--- config.mk ---
export PLATFORM = ihp-sg13g2
export DESIGN_NAME = ws_stream_ctrl_flat
export DESIGN_NICKNAME = d
export VERILOG_FILES = /design/src/rtl/ws_stream_ctrl_if.sv /design/src/rtl/ws_stream_ctrl.sv /design/src/flat_wrapper.sv
export SDC_FILE = /design/constraint.sdc
export NUM_CORES = 1
export LEC_CHECK = 0
export BUFFER_PORTS_ARGS = -buffer_cell sg13g2_buf_2
export CAP_MARGIN = 20
export CORE_MARGIN = 24
export CORE_UTILIZATION = 62
export CTS_CLUSTER_DIAMETER = 100
export CTS_CLUSTER_SIZE = 4
export DETAILED_ROUTE_END_ITERATION = 16
export PLACE_DENSITY = 0.94
export REMOVE_ABC_BUFFERS = 1
export SLEW_MARGIN = 20
export SYNTH_ARGS = -nofsm -noshare
export SYNTH_HDL_FRONTEND = slang
export SYNTH_SLANG_ARGS = --single-unit
--- constraint.sdc ---
create_clock -name clk_i -period 4.99 [get_ports clk_i]
set_clock_uncertainty 0.2 [all_clocks]
set_input_delay 0.499 -clock clk_i [delete_from_list [all_inputs] [get_ports clk_i]]
set_output_delay 0.499 -clock clk_i [all_outputs]
set_load 0.03 [all_outputs]
--- src/rtl/ws_stream_ctrl_if.sv ---
// Host-side bus between the stream controller and one pio instance.
// The master drives program/config/FIFO writes; the slave reports the per-SM TX-full flags.
interface ws_stream_ctrl_if;
    logic [31:0] pio_din;
    logic [4:0]  pio_index;
    logic [3:0]  pio_action;
    logic [1:0]  pio_mindex;
    logic [3:0]  pio_full;

    modport master (
        output pio_din,
        output pio_index,
        output pio_action,
        output pio_mindex,
        input  pio_full
    );

    modport slave (
        input  pio_din,
        input  pio_index,
        input  pio_action,
        input  pio_mindex,
        output pio_full
    );
endinterface

--- src/rtl/ws_stream_ctrl.sv ---
// Loads the pio program and configuration after reset, then streams a brightness-scaled
// pixel buffer into one state machine's TX FIFO with a latch gap after every frame.
//
// state    | meaning
// S_LOAD   | write PROG_LEN program words (action 1)
// S_CONF   | apply CONF_LEN configuration words from the config ROM
// S_IDLE   | configured, waiting for start or cont
// S_STREAM | push pixels 0..NUM_PIX-1, one push at most every other cycle
// S_GAP    | GAP_CYCLES latch gap, frame_done on the final cycle
module ws_stream_ctrl #(
    parameter int PROG_LEN   = 32,
    parameter int CONF_LEN   = 6,
    parameter int NUM_PIX    = 16,
    parameter int MINDEX     = 0,
    parameter int GAP_CYCLES = 2000
) (
    input  logic                   clk_i,
    input  logic                   rst_i,
    output logic [4:0]             prog_addr_o,
    input  logic [15:0]            prog_data_i,
    output logic [4:0]             conf_addr_o,
    input  logic [35:0]            conf_data_i,
    input  logic                   pix_we_i,
    input  logic [7:0]             pix_waddr_i,
    input  logic [23:0]            pix_wdata_i,
    input  logic [7:0]             brightness_i,
    input  logic                   start_i,
    input  logic                   cont_i,
    ws_stream_ctrl_if.master       pio,
    output logic                   cfg_done_o,
    output logic                   busy_o,
    output logic                   frame_done_o,
    output logic [15:0]            stall_cnt_o
);

    localparam int         PW    = $clog2(NUM_PIX);
    localparam int         GW    = (GAP_CYCLES > 1) ? $clog2(GAP_CYCLES) : 1;
    localparam logic [8:0] NPIX9 = 9'(NUM_PIX);

    typedef enum logic [2:0] {
        S_LOAD,
        S_CONF,
        S_IDLE,
        S_STREAM,
        S_GAP
    } state_t;

    state_t          state_q, state_d;
    logic [4:0]      idx_q, idx_d;
    logic [PW-1:0]   p_q, p_d;
    logic [GW-1:0]   gap_q, gap_d;
    logic            pushed_q, pushed_d;
    logic            cfg_done_q, cfg_done_d;
    logic            frame_done_q, frame_done_d;
    logic [15:0]     stall_q, stall_d;
    logic [3:0]      action_q, action_d;
    logic [31:0]     din_q, din_d;
    logic [4:0]      index_q, index_d;

    logic [23:0]     pix_mem [NUM_PIX];
    logic [23:0]     pix_rd;
    logic            full_m;

    function automatic logic [7:0] scale_ch(input logic [7:0] c, input logic [7:0] b);
        logic [16:0] prod;
        prod = 17'(c) * 17'({1'b0, b} + 9'd1);
        return 8'(prod >> 8);
    endfunction

    // Buffer is not reset; the push reads the pre-write value on an address collision.
    always_ff @(posedge clk_i) begin
        if (pix_we_i && ({1'b0, pix_waddr_i} < NPIX9)) begin
            pix_mem[pix_waddr_i[PW-1:0]] <= pix_wdata_i;
        end
    end

    assign pix_rd = pix_mem[p_q];
    assign full_m = |(pio.pio_full & (4'b0001 << MINDEX));

    always_comb begin
        state_d      = state_q;
        idx_d        = idx_q;
        p_d          = p_q;
        gap_d        = gap_q;
        pushed_d     = 1'b0;
        cfg_done_d   = cfg_done_q;
        frame_done_d = 1'b0;
        stall_d      = stall_q;
        action_d     = 4'd0;
        din_d        = din_q;
        index_d      = index_q;

        case (state_q)
            S_LOAD: begin
                action_d = 4'd1;
                din_d    = {16'h0000, prog_data_i};
                index_d  = idx_q;
                if (idx_q == 5'(PROG_LEN - 1)) begin
                    idx_d   = 5'd0;
                    state_d = S_CONF;
                end else begin
                    idx_d = idx_q + 5'd1;
                end
            end
            S_CONF: begin
                action_d = conf_data_i[35:32];
                din_d    = conf_data_i[31:0];
                if (idx_q == 5'(CONF_LEN - 1)) begin
                    idx_d   = 5'd0;
                    state_d = S_IDLE;
                end else begin
                    idx_d = idx_q + 5'd1;
                end
            end
            S_IDLE: begin
                cfg_done_d = 1'b1;
                if (start_i || cont_i) begin
                    p_d     = '0;
                    state_d = S_STREAM;
                end
            end
            S_STREAM: begin
                if (full_m && (stall_q != 16'hFFFF)) begin
                    stall_d = stall_q + 16'd1;
                end
                // Skipping the cycle after a push covers the one-cycle lag of the full flag.
                if (!full_m && !pushed_q) begin
                    action_d = 4'd4;
                    din_d    = {scale_ch(pix_rd[23:16], brightness_i),
                                scale_ch(pix_rd[15:8], brightness_i),
                                scale_ch(pix_rd[7:0], brightness_i), 8'h00};
                    pushed_d = 1'b1;
                    if (p_q == PW'(NUM_PIX - 1)) begin
                        p_d     = '0;
                        gap_d   = GW'(GAP_CYCLES - 1);
                        state_d = S_GAP;
                    end else begin
                        p_d = p_q + 1'b1;
                    end
                end
            end
            S_GAP: begin
                if (gap_q == '0) begin
                    frame_done_d = 1'b1;
                    p_d          = '0;
                    state_d      = cont_i ? S_STREAM : S_IDLE;
                end else begin
                    gap_d = gap_q - 1'b1;
                end
            end
            default: state_d = S_LOAD;
        endcase
    end

    always_ff @(posedge clk_i or posedge rst_i) begin
        if (rst_i) begin
            state_q      <= S_LOAD;
            idx_q        <= 5'd0;
            p_q          <= '0;
            gap_q        <= '0;
            pushed_q     <= 1'b0;
            cfg_done_q   <= 1'b0;
            frame_done_q <= 1'b0;
            stall_q      <= 16'd0;
            action_q     <= 4'd0;
            din_q        <= 32'd0;
            index_q      <= 5'd0;
        end else begin
            state_q      <= state_d;
            idx_q        <= idx_d;
            p_q          <= p_d;
            gap_q        <= gap_d;
            pushed_q     <= pushed_d;
            cfg_done_q   <= cfg_done_d;
            frame_done_q <= frame_done_d;
            stall_q      <= stall_d;
            action_q     <= action_d;
            din_q        <= din_d;
            index_q      <= index_d;
        end
    end

    assign prog_addr_o    = (state_q == S_LOAD) ? idx_q : 5'd0;
    assign conf_addr_o    = (state_q == S_CONF) ? idx_q : 5'd0;
    assign pio.pio_din    = din_q;
    assign pio.pio_index  = index_q;
    assign pio.pio_action = action_q;
    assign pio.pio_mindex = 2'(MINDEX);
    assign cfg_done_o     = cfg_done_q;
    assign busy_o         = (state_q == S_STREAM) || (state_q == S_GAP);
    assign frame_done_o   = frame_done_q;
    assign stall_cnt_o    = stall_q;

endmodule

--- src/flat_wrapper.sv ---
// flat-port wrapper written by rule: the top's interface ports become plain ports
module ws_stream_ctrl_flat 
#(
    parameter int PROG_LEN   = 32,
    parameter int CONF_LEN   = 6,
    parameter int NUM_PIX    = 16,
    parameter int MINDEX     = 0,
    parameter int GAP_CYCLES = 2000
)
  (clk_i, rst_i, prog_addr_o, prog_data_i, conf_addr_o, conf_data_i, pix_we_i, pix_waddr_i, pix_wdata_i, brightness_i, start_i, cont_i, cfg_done_o, busy_o, frame_done_o, stall_cnt_o, pio_pio_din, pio_pio_index, pio_pio_action, pio_pio_mindex, pio_pio_full);
  ws_stream_ctrl_if pio_i ();
  input  logic clk_i;
  input  logic rst_i;
  output logic [4:0] prog_addr_o;
  input  logic [15:0] prog_data_i;
  output logic [4:0] conf_addr_o;
  input  logic [35:0] conf_data_i;
  input  logic pix_we_i;
  input  logic [7:0] pix_waddr_i;
  input  logic [23:0] pix_wdata_i;
  input  logic [7:0] brightness_i;
  input  logic start_i;
  input  logic cont_i;
  output logic cfg_done_o;
  output logic busy_o;
  output logic frame_done_o;
  output logic [15:0] stall_cnt_o;
  output wire logic [$bits(pio_i.pio_din)-1:0] pio_pio_din;
  output wire logic [$bits(pio_i.pio_index)-1:0] pio_pio_index;
  output wire logic [$bits(pio_i.pio_action)-1:0] pio_pio_action;
  output wire logic [$bits(pio_i.pio_mindex)-1:0] pio_pio_mindex;
  input wire logic [$bits(pio_i.pio_full)-1:0] pio_pio_full;
  assign pio_pio_din = pio_i.pio_din;
  assign pio_pio_index = pio_i.pio_index;
  assign pio_pio_action = pio_i.pio_action;
  assign pio_pio_mindex = pio_i.pio_mindex;
  assign pio_i.pio_full = pio_pio_full;
  ws_stream_ctrl #(.PROG_LEN(PROG_LEN), .CONF_LEN(CONF_LEN), .NUM_PIX(NUM_PIX), .MINDEX(MINDEX), .GAP_CYCLES(GAP_CYCLES)) u_core (.clk_i(clk_i), .rst_i(rst_i), .prog_addr_o(prog_addr_o), .prog_data_i(prog_data_i), .conf_addr_o(conf_addr_o), .conf_data_i(conf_data_i), .pix_we_i(pix_we_i), .pix_waddr_i(pix_waddr_i), .pix_wdata_i(pix_wdata_i), .brightness_i(brightness_i), .start_i(start_i), .cont_i(cont_i), .pio(pio_i), .cfg_done_o(cfg_done_o), .busy_o(busy_o), .frame_done_o(frame_done_o), .stall_cnt_o(stall_cnt_o));
endmodule
==> metrics.cfg, run 1 <==
[clock_network]
cts_made_buffers = 168
htreeDepth = 5
cts_sinks = 467
insertion_delay_ns = 0.42
clk_path_buf_depth = 4
tritoncts = done
cts_root_buf = buf_16
clk_pin_slew_worst_paths_ns = 0.02

[routing]
drc_errors = 0
vias_per_cell = 7.280
routed_wl_um = 150300
first_iter_violations = 3027
antenna_left = 0
drt_pass1_iterations = 5
vias = 29510
post_drt_wl_per_cell_um = 37.09

[layout]
fin_area_um2 = 68000
insertedDiodeCount = 0
final_cell_mix = 493 x mux2_1, 467 x dfrbpq_1, 384 x tiehi
drive_gt1_frac = 0.1009
instances_no_fill = 4054
final_common_cell = mux2_1
final_core_util = 0.7506
final_nets = 4142
syn_to_final_growth_pct = 19.07

[critical_path]
max_stage_delay_ns = 0.33
cp.arrival_ns = 4.78
cpMaxStageDelayCell = a221oi_1
startpoint = u_core.p_q[2]
r2r_cells = 24
cp_top_family = compound AO/OA/AOI/OAI gates
worstReg2RegEnd = u_core.pio.pio_din[21]
cp.depth = 24
required_ns = 5.04
cp_max_fo = 8
crit_type = flip-flop to flip-flop
worstReg2RegStart = u_core.p_q[2]
end_kind = flip-flop
start_kind = flip-flop
crit_chain = buf_2, buf_1, buf_1, buf_1, nand3b_1, o21ai_1, a22oi_1, nand3_1, nand2_1, buf_1, a21oi_1, o21ai_1, a221oi_1, a22oi_1, a21o_1, a221oi_1, xor2_1, nand3_1, and2_1, a221oi_1, a21o_1, o21ai_1, xor2_1, o21ai_1
path_buf_inv = 5
crit_path_end = u_core.pio.pio_din[21]
worst-r2r-setup-slack_ns = 0.26

[global_route]
antenna_found_initial = 0
track_usage = 0.1543
grt_overflow_total = 0
grt_pass1_wl_um = 218300
grt_pass1_vias = 27390
grt_max_degree = 17

[die]
start_util = 0.6304
rows = 79
tap_cells = 0
design.core.area_um2 = 90590
die_x_um = 351.5
die_h_um = 351.5
dieArea_um2 = 123500
io_pins = 173

[power]
powerDensity_nw_per_um2 = 267.5
total_power_uw = 18190
peakVddDrop_uv = 9179
p_leak_uw = 2.044

[sta]
worst_pin_slew_ns = 1.046
fin_crit_ns = 4.728
hold_viol_final = 0
min_period_over_period = 0.9475
final-setup-viol-count = 0
fanout_violations = 1
timing.hold.ws_ns = 0.08065
max_slew_margin = 0.5830
clock.fmax_mhz = 211.5
slew_viol_final = 0

[place]
dpl_cell_area_um2 = 59670
io_buffers = 167
dp.cells = 3850
place_hpwl_um = 95240
place_congestion = 0.5513

[flow_run]
maxCapViolations = 0

[outcome]
violations = fanout limit
status = complete, but fails checks

[yosys]
yosys_warnings = 1
yosys.area.top_type = dfrbpq_1
ys.flop_type = dfrbpq_1
synth.top_cell.area_share = 0.4006
syn_inst = 3388
ys_seq_elements = 467
yosys.cell_types.count = 42
synth_area_um2 = 57110
synthTopCellsByArea = dfrbpq_1 40%, mux2_1 16%, o21ai_1 4.5%
yosysSeqAreaShare = 0.4006
avgSynthCellArea_um2 = 16.86

[min_path]
hold_path.class = input pin to flip-flop

-- cell usage after synthesis, drive strengths merged, types with 66 or more instances --
master  count
mux2      493
buf       404
xnor2     174
nand2     274
xor2       70
a221oi     66
o21ai     283
nor3       70
a22oi      80
nor2      274
dfrbpq    467
nand3      74
a21oi     162
-- state kept, by name (all words and copies together), names as in the netlist --
signal,cells
u_core.pix_mem,384
u_core.pio.pio_din,32
u_core.stall_cnt_o,16
u_core.gap_q,11
u_core.idx_q,5
u_core.pio.pio_index,5
u_core.p_q,4
u_core.pio.pio_action,4
u_core.state_q,3
u_core.cfg_done_o,1
u_core.frame_done_o,1
u_core.pushed_q,1
-- cell families after synthesis --
logic type / synth area share
and+or+nand+nor: 0.1526
AOI/OAI and AO/OA: 0.1166
muxes: 0.1907
buffers and inverters: 0.07724
DFF: 0.4006
xor gates and xnor gates: 0.06202
other: 0.0002542
-- how the worst min path moves through the flow --
stage / startpoint / end / slack [ns] / cells after the start
final: conf_data_i[35] / u_core.pio.pio_action[3] / 0.08 / 2
after global routing: pix_wdata_i[6] / u_core.pix_mem[5][6] / 0.007 / 2
after CTS: conf_data_i[35] / u_core.pio.pio_action[3] / 0.03 / 2
after detailed placement: u_core.pio.pio_din[6] / u_core.pio.pio_din[6] / 0.08 / 2
after global placement: u_core.pio.pio_din[20] / u_core.pio.pio_din[20] / 0.07 / 2
after floorplan: u_core.gap_q[1] / u_core.gap_q[1] / 0.06 / 1
-- power by group --
part / switching [µW] / internal [µW]
Combinational: 3290 / 2180
Clock: 1890 / 5150
Sequential: 161 / 5530
Total: 5330 / 12900
-- layout make-up --
| type | count | area, µm² |
|---|---|---|
| multi-input combinational | 2450 | 29820 |
| fill | 3237 | 22590 |
| clock inverter | 6 | 38.10 |
| sequential | 467 | 22880 |
| tie | 386 | 2801 |
| inverter | 65 | 366.5 |
| timing repair buffer | 503 | 4068 |
| clock buffer | 177 | 8029 |
-- layer usage --
layer   track usage  wire, µm  vias up
Metal1            -         -    13140
Metal2       0.4027     72520    13970
Metal3       0.2058     57170     2340
Metal4      0.03088     20070       69
Metal5     0.001080       591        -
-- per-stage QoR --
stage | TNS (ns) | worst slack (ns)
after CTS | 0 | 0.04655
after detailed placement | 0 | 0.2061
after global routing | -0.01795 | -0.01508
after floorplan | -21.74 | -1.285
after global placement | 0 | 0.3952
final | 0 | 0.2620
-- what timing repair did --
item / 4_1_cts / 5_1_grt
gates resized for setup: 0 / 7
setup endpoints to repair: 0 / 11
setup buffers: 0 / 13
hold buffers: 0 / 8
endpoints found under the hold margin: 0 / 12
Power figures use the tool's default switching activity.
==> run 2: changes to the inputs <==
==> constraint.sdc (replaced) <==
create_clock -name clk_i -period 4.9 [get_ports clk_i]
set_clock_uncertainty 0.2 [all_clocks]
set_input_delay 1.47 -clock clk_i [delete_from_list [all_inputs] [get_ports clk_i]]
set_output_delay 1.47 -clock clk_i [all_outputs]
set_load 0.03 [all_outputs]
==> run 2 against run 1 <==
The flow still finishes with violations (fanout limit). Hold slack improved by 0.0041 ns. Critical path depth fell by 2. Sequential power rose by 2%. Utilization rose by 0.49 points. Via count rose by 1.5%. Global-route usage rose by 0.12 points. First-iteration DRC count rose by 0.23%. Sequential share of layout area fell by 0.22 points. Flip-flop and latch count did not move.
==> metrics.cfg, run 2 (synthesis results as in run 1) <==
[outcome]
status = complete, but fails checks
violations = fanout limit

[routing]
routedLengthmetal2_um = 71950
wl_metal4_um = 20860
post_drt_wl_per_cell_um = 37.03
vias = 29950
drc_errors = 0
vias_per_cell = 7.274
antenna_left = 0
routed_wl_um = 152500
first_iter_violations = 3034
drt_pass1_iterations = 5
wl_metal3_um = 59200

[critical_path]
cp_max_fo = 6
startpoint = brightness_i[0]
r2r_cells = 25
worst-r2r-setup-slack_ns = 0.27
crit_type = input pin to flip-flop
worstReg2RegStart = u_core.p_q[1]
cp.arrival_ns = 4.69
start_kind = input pin
worstReg2RegEnd = u_core.pio.pio_din[23]
end_kind = flip-flop
crit_path_end = u_core.pio.pio_din[11]
required_ns = 4.93

[sta]
fanout_violations = 1
max_slew_margin = 0.6447
fin_crit_ns = 4.654
setup_ws_ns = 0.2456
slew_viol_final = 0
hold_viol_final = 0
rsz0062_at_grt = no
worst_pin_slew_ns = 0.8908
min_period_over_period = 0.9499
final-setup-viol-count = 0
clock.fmax_mhz = 214.9

[global_route]
grt_pass1_wl_um = 220500
track_usage = 0.1555
grt_overflow_total = 0
grt_max_degree = 17
antenna_found_initial = 0
grt_pass1_vias = 27810

[clock_network]
htreeDepth = 5
cts_hold_buf = 0
cts_root_buf = buf_16
cts_made_buffers = 167
clk_path_buf_depth = 4
clk_pin_slew_worst_paths_ns = 0.02
cts_sinks = 467
insertion_delay_ns = 0.40
tritoncts = done

[flow_run]
maxCapViolations = 0

[die]
io_pins = 173
rows = 79
die_h_um = 351.5
design.core.area_um2 = 90590
start_util = 0.6304
tap_cells = 0
die_x_um = 351.5
dieArea_um2 = 123500

[layout]
final_nets = 4206
largest_reg_flops = 384
final_cell_mix = 493 x mux2_1, 467 x dfrbpq_1, 384 x tiehi
insertedDiodeCount = 0
syn_to_final_growth_pct = 19.84
drive_gt1_frac = 0.1010
final_common_cell = mux2_1

[power]
peakVddDrop_uv = 5308
total_power_uw = 18650
powerDensity_nw_per_um2 = 272.6
p_leak_uw = 2.009

[place]
place_congestion = 0.5362
place_hpwl_um = 96520
io_buffers = 167
place_ws_ns = -0.02063

[min_path]
hold_path.class = flip-flop to flip-flop

-- run 2: cell count changes in the layout (fill, tap and decap cells not counted), sizes merged --
cell	before	now
inv	71	69
buf	672	745
dlygate4sd3	8	0
-- run 2: area by class of cell --
type / count / area [µm²]
inverters: 65 / 366.5
repair buffers: 568 / 4532
multi-input cells: 2450 / 29810
fillers: 3266 / 22150
tie cells: 386 / 2801
clock inverters: 4 / 23.59
clock buffers: 177 / 8029
flip-flops and latches: 467 / 22880
-- run 2: worst max-delay path, stage by stage --
cell and delay (ns):
buf_2 0.12, and4_1 0.22, xnor2_1 0.10, buf_1 0.13, nor4_1 0.20, a21o_1 0.21
or3_1 0.15, a21oi_1 0.10, o21ai_1 0.17, nand2_1 0.14, xnor2_1 0.21, xor2_1 0.16
a21o_1 0.13, nand3_1 0.08, a21oi_1 0.19, a21oi_2 0.15, o21ai_1 0.16, buf_1 0.14
nor2_1 0.06, or3_1 0.16, xnor2_1 0.11, o21ai_1 0.13
-- run 2: how the worst min path moves through the flow --
stage / startpoint / to / slack (ns) / cells past startpoint
after floorplan: u_core.gap_q[1] / u_core.gap_q[1] / 0.06 / 1
after global placement: u_core.pio.pio_din[16] / u_core.pio.pio_din[16] / 0.07 / 2
after detailed placement: u_core.pio.pio_din[26] / u_core.pio.pio_din[26] / 0.08 / 2
after CTS: u_core.pio.pio_din[16] / u_core.pio.pio_din[16] / 0.09 / 2
after global routing: u_core.pio.pio_din[16] / u_core.pio.pio_din[16] / 0.11 / 2
final: u_core.pio.pio_din[16] / u_core.pio.pio_din[16] / 0.08 / 2
-- run 2: routing by layer --
metal / share of wire / up-vias / GRT usage
Metal1: - / 13260 / -
Metal2: 0.47 / 14120 / 0.4004
Metal3: 0.39 / 2500 / 0.2127
Metal4: 0.14 / 64 / 0.03057
Metal5: 0.0030 / - / 0.0005818
-- run 2: timing repair --
action / in CTS / in global routing
gates resized for setup: 0 / 3
endpoints found under the setup margin: 0 / 16
setup buffers: 0 / 13
-- run 2: power by group --
part / internal, µW / switching [µW]
sequential: 5630 / 172
combinational: 2300 / 3390
clock: 5240 / 1920
-- run 2: per-stage QoR --
step	std cells	hold slack (ns)	area, µm²	TNS (ns)	utilization
floorplan	3368	0.06006	55850	-23.90	-
global placement	3923	0.07043	60240	0	0.6650
detailed placement	3923	0.07566	60240	-0.03665	0.6650
CTS	4104	0.08737	68290	0	0.7539
global route	4117	0.1059	68440	0	0.7555
finish	4117	0.08478	68440	0	0.7555
==> run 3: changes to the inputs <==
--- a/config.mk
+++ b/config.mk
@@ -7,11 +7,14 @@
 export LEC_CHECK = 0
 export BUFFER_PORTS_ARGS = -buffer_cell sg13g2_buf_2
 export CAP_MARGIN = 20
+export CELL_PAD_IN_SITES_DETAIL_PLACEMENT = 1
+export CELL_PAD_IN_SITES_GLOBAL_PLACEMENT = 1
 export CORE_MARGIN = 24
-export CORE_UTILIZATION = 62
+export CORE_UTILIZATION = 51
 export CTS_CLUSTER_DIAMETER = 100
 export CTS_CLUSTER_SIZE = 4
 export DETAILED_ROUTE_END_ITERATION = 16
+export GPL_ROUTABILITY_DRIVEN = 0
 export PLACE_DENSITY = 0.94
 export REMOVE_ABC_BUFFERS = 1
 export SLEW_MARGIN = 20
==> run 3 against run 2 <==
The flow still finishes with violations (fanout limit). Combinational power rose by 3.9%. Largest power group unchanged. Die area is 19% higher. Flip-flop and latch count unchanged. Count of clock-buffer cells in the layout stayed put. Critical endpoint unchanged. Power grew 1.5%. Critical path type is now flip-flop to flip-flop. Clock power rose by 0.7%. Sequential power is essentially flat. Highest routed layer unchanged.
==> metrics.cfg, run 3 (synthesis results as in run 1) <==
[layout]
fillers = 6778
final_common_cell = mux2_1
fin_area_um2 = 68710
insertedDiodeCount = 0
final_core_util = 0.6245
drive_gt1_frac = 0.1107
syn_to_final_growth_pct = 20.31
final_cell_mix = 492 x mux2_1, 467 x dfrbpq_1, 384 x tiehi
largest_reg_flops = 384
final_nets = 4226

[sta]
fanout_violations = 1
timing.hold.ws_ns = 0.08270
fin_crit_ns = 4.678
worst_pin_slew_ns = 1.084
hold_viol_final = 0
clock.fmax_mhz = 213.8
min_period_over_period = 0.9547
slew_viol_final = 0
final-setup-viol-count = 0
max_slew_margin = 0.5678

[routing]
drt_pass1_iterations = 7
routedLengthmetal2_um = 91740
vias_per_cell = 7.280
post_drt_wl_per_cell_um = 42.16
routed_wl_um = 174400
drc_errors = 0
vias = 30110
wl_metal3_um = 65250
antenna_left = 0
first_iter_violations = 2790
wl_metal4_um = 17240

[place]
io_buffers = 167
dpl_cell_area_um2 = 60350
place_hpwl_um = 109500

[clock_network]
insertion_delay_ns = 0.41
cts_sinks = 467
tritoncts = done
htreeDepth = 5
clk_pin_slew_worst_paths_ns = 0.02
cts_root_buf = buf_16
clk_path_buf_depth = 4
cts_hold_buf = 0
cts_made_buffers = 167

[die]
io_pins = 173
tap_cells = 0
die_h_um = 382.6
start_util = 0.5191
design.core.area_um2 = 110000
dieArea_um2 = 146400
rows = 87
die_x_um = 382.6

[critical_path]
start_kind = flip-flop
startpoint = u_core.p_q[2]
cp.arrival_ns = 4.74
required_ns = 4.96
worstReg2RegStart = u_core.p_q[2]
crit_type = flip-flop to flip-flop
end_kind = flip-flop
cp_max_fo = 8

[outcome]
status = complete, but fails checks
violations = fanout limit

[global_route]
grt_pass1_wl_um = 246200
gr-usage-metal2 = 0.3955
track_usage = 0.1463
grt_max_degree = 17
grt_busiest_layer = Metal2
grt_overflow_total = 0
grt_pass1_vias = 28960
antenna_found_initial = 0
grt_util_metal3 = 0.1939
globalRoutemetal4Util = 0.01817

[power]
clockPowerShare = 0.381
combPwrFrac = 0.312
power.internal_uw = 13200
switching_share = 0.3026
p_leak_uw = 2.648
peakVddDrop_uv = 7121
p_sw_uw = 5731
seqPwrFrac = 0.307
powerDensity_nw_per_um2 = 275.6
total_power_uw = 18940

[min_path]
min_from = u_core.pio.pio_din[17]
hold_path.class = flip-flop to flip-flop

[flow_run]
maxCapViolations = 0

## run 3: final cells by class
type,count,area [µm²],share of cell area
tie cells,386,2801,0.04077
repair buffers,588,4786,0.06966
multi-input cells,2450,29830,0.4341
clock inverters,3,19.96,0.0002905
flip-flops and latches,467,22880,0.3330
inverters,65,366.5,0.005334
clock buffers,177,8029,0.1169
## run 3: worst paths after layout
| kind | slack, ns | cells after the start | to |
|---|---|---|---|
| setup / recovery | 0.22 | 24 | u_core.pio.pio_din[11] |
| hold / removal | 0.08 | 2 | u_core.pio.pio_din[17] |
| hold reg to reg | 0.08 | 2 | u_core.pio.pio_din[17] |
| setup reg to reg | 0.22 | 24 | u_core.pio.pio_din[11] |
| max in group asynchronous | 2.46 | 5 | u_core.p_q[1] |
| min in group asynchronous | 1.38 | 3 | u_core.p_q[3] |
## run 3: timing repair
item / 4_1_cts / 5_1_grt
setup buffers: 0 / 30
pin swaps: 1 / 13
setup endpoints to repair: 1 / 16
gates cloned: 0 / 0
gates resized for setup: 0 / 13
## run 3: routing by layer
layer,vias up,part of all wire
Metal1,13300,-
Metal2,14880,0.53
Metal4,30,0.099
Metal5,-,0.00081
Metal3,1894,0.37
## run 3: stage by stage
stage	setup slack, ns	TNS, ns	instances
3_5_place_dp	-0.1282	-0.6730	3926
6_report	0.2220	0	4136
5_1_grt	-0.1021	-0.4518	4136
2_1_floorplan	-1.375	-23.90	3368
3_3_place_gp	-0.04190	-0.05509	3926
4_1_cts	0.007518	0	4106
## run 3: power by group through the flow
stage / Sequential, µW / Combinational (µW) / Clock (µW)
floorplan: 6010 / 3880 / 0
global placement: 5790 / 5260 / 0
detailed placement: 5810 / 5480 / 0
CTS: 5810 / 5660 / 7160
global route: 5840 / 6360 / 7380
finish: 5820 / 5900 / 7220
## run 3: worst max-delay path: stages (launching register included)
cell and delay [ns]:
dfrbpq_1 0.22, buf_1 0.25, buf_1 0.25, buf_2 0.24
buf_1 0.30, mux4_1 0.27, mux2_1 0.14, mux2_1 0.31
buf_1 0.23, nand2_1 0.15, xor2_1 0.15, or3_1 0.18
a221oi_1 0.16, o21ai_1 0.13, nand3b_1 0.15, nand4_1 0.08
nand3_1 0.09, a21oi_1 0.16, a21oi_2 0.12, o21ai_1 0.15
buf_1 0.15, nor2_1 0.06, or3_1 0.17, xnor2_1 0.12
o21ai_1 0.08
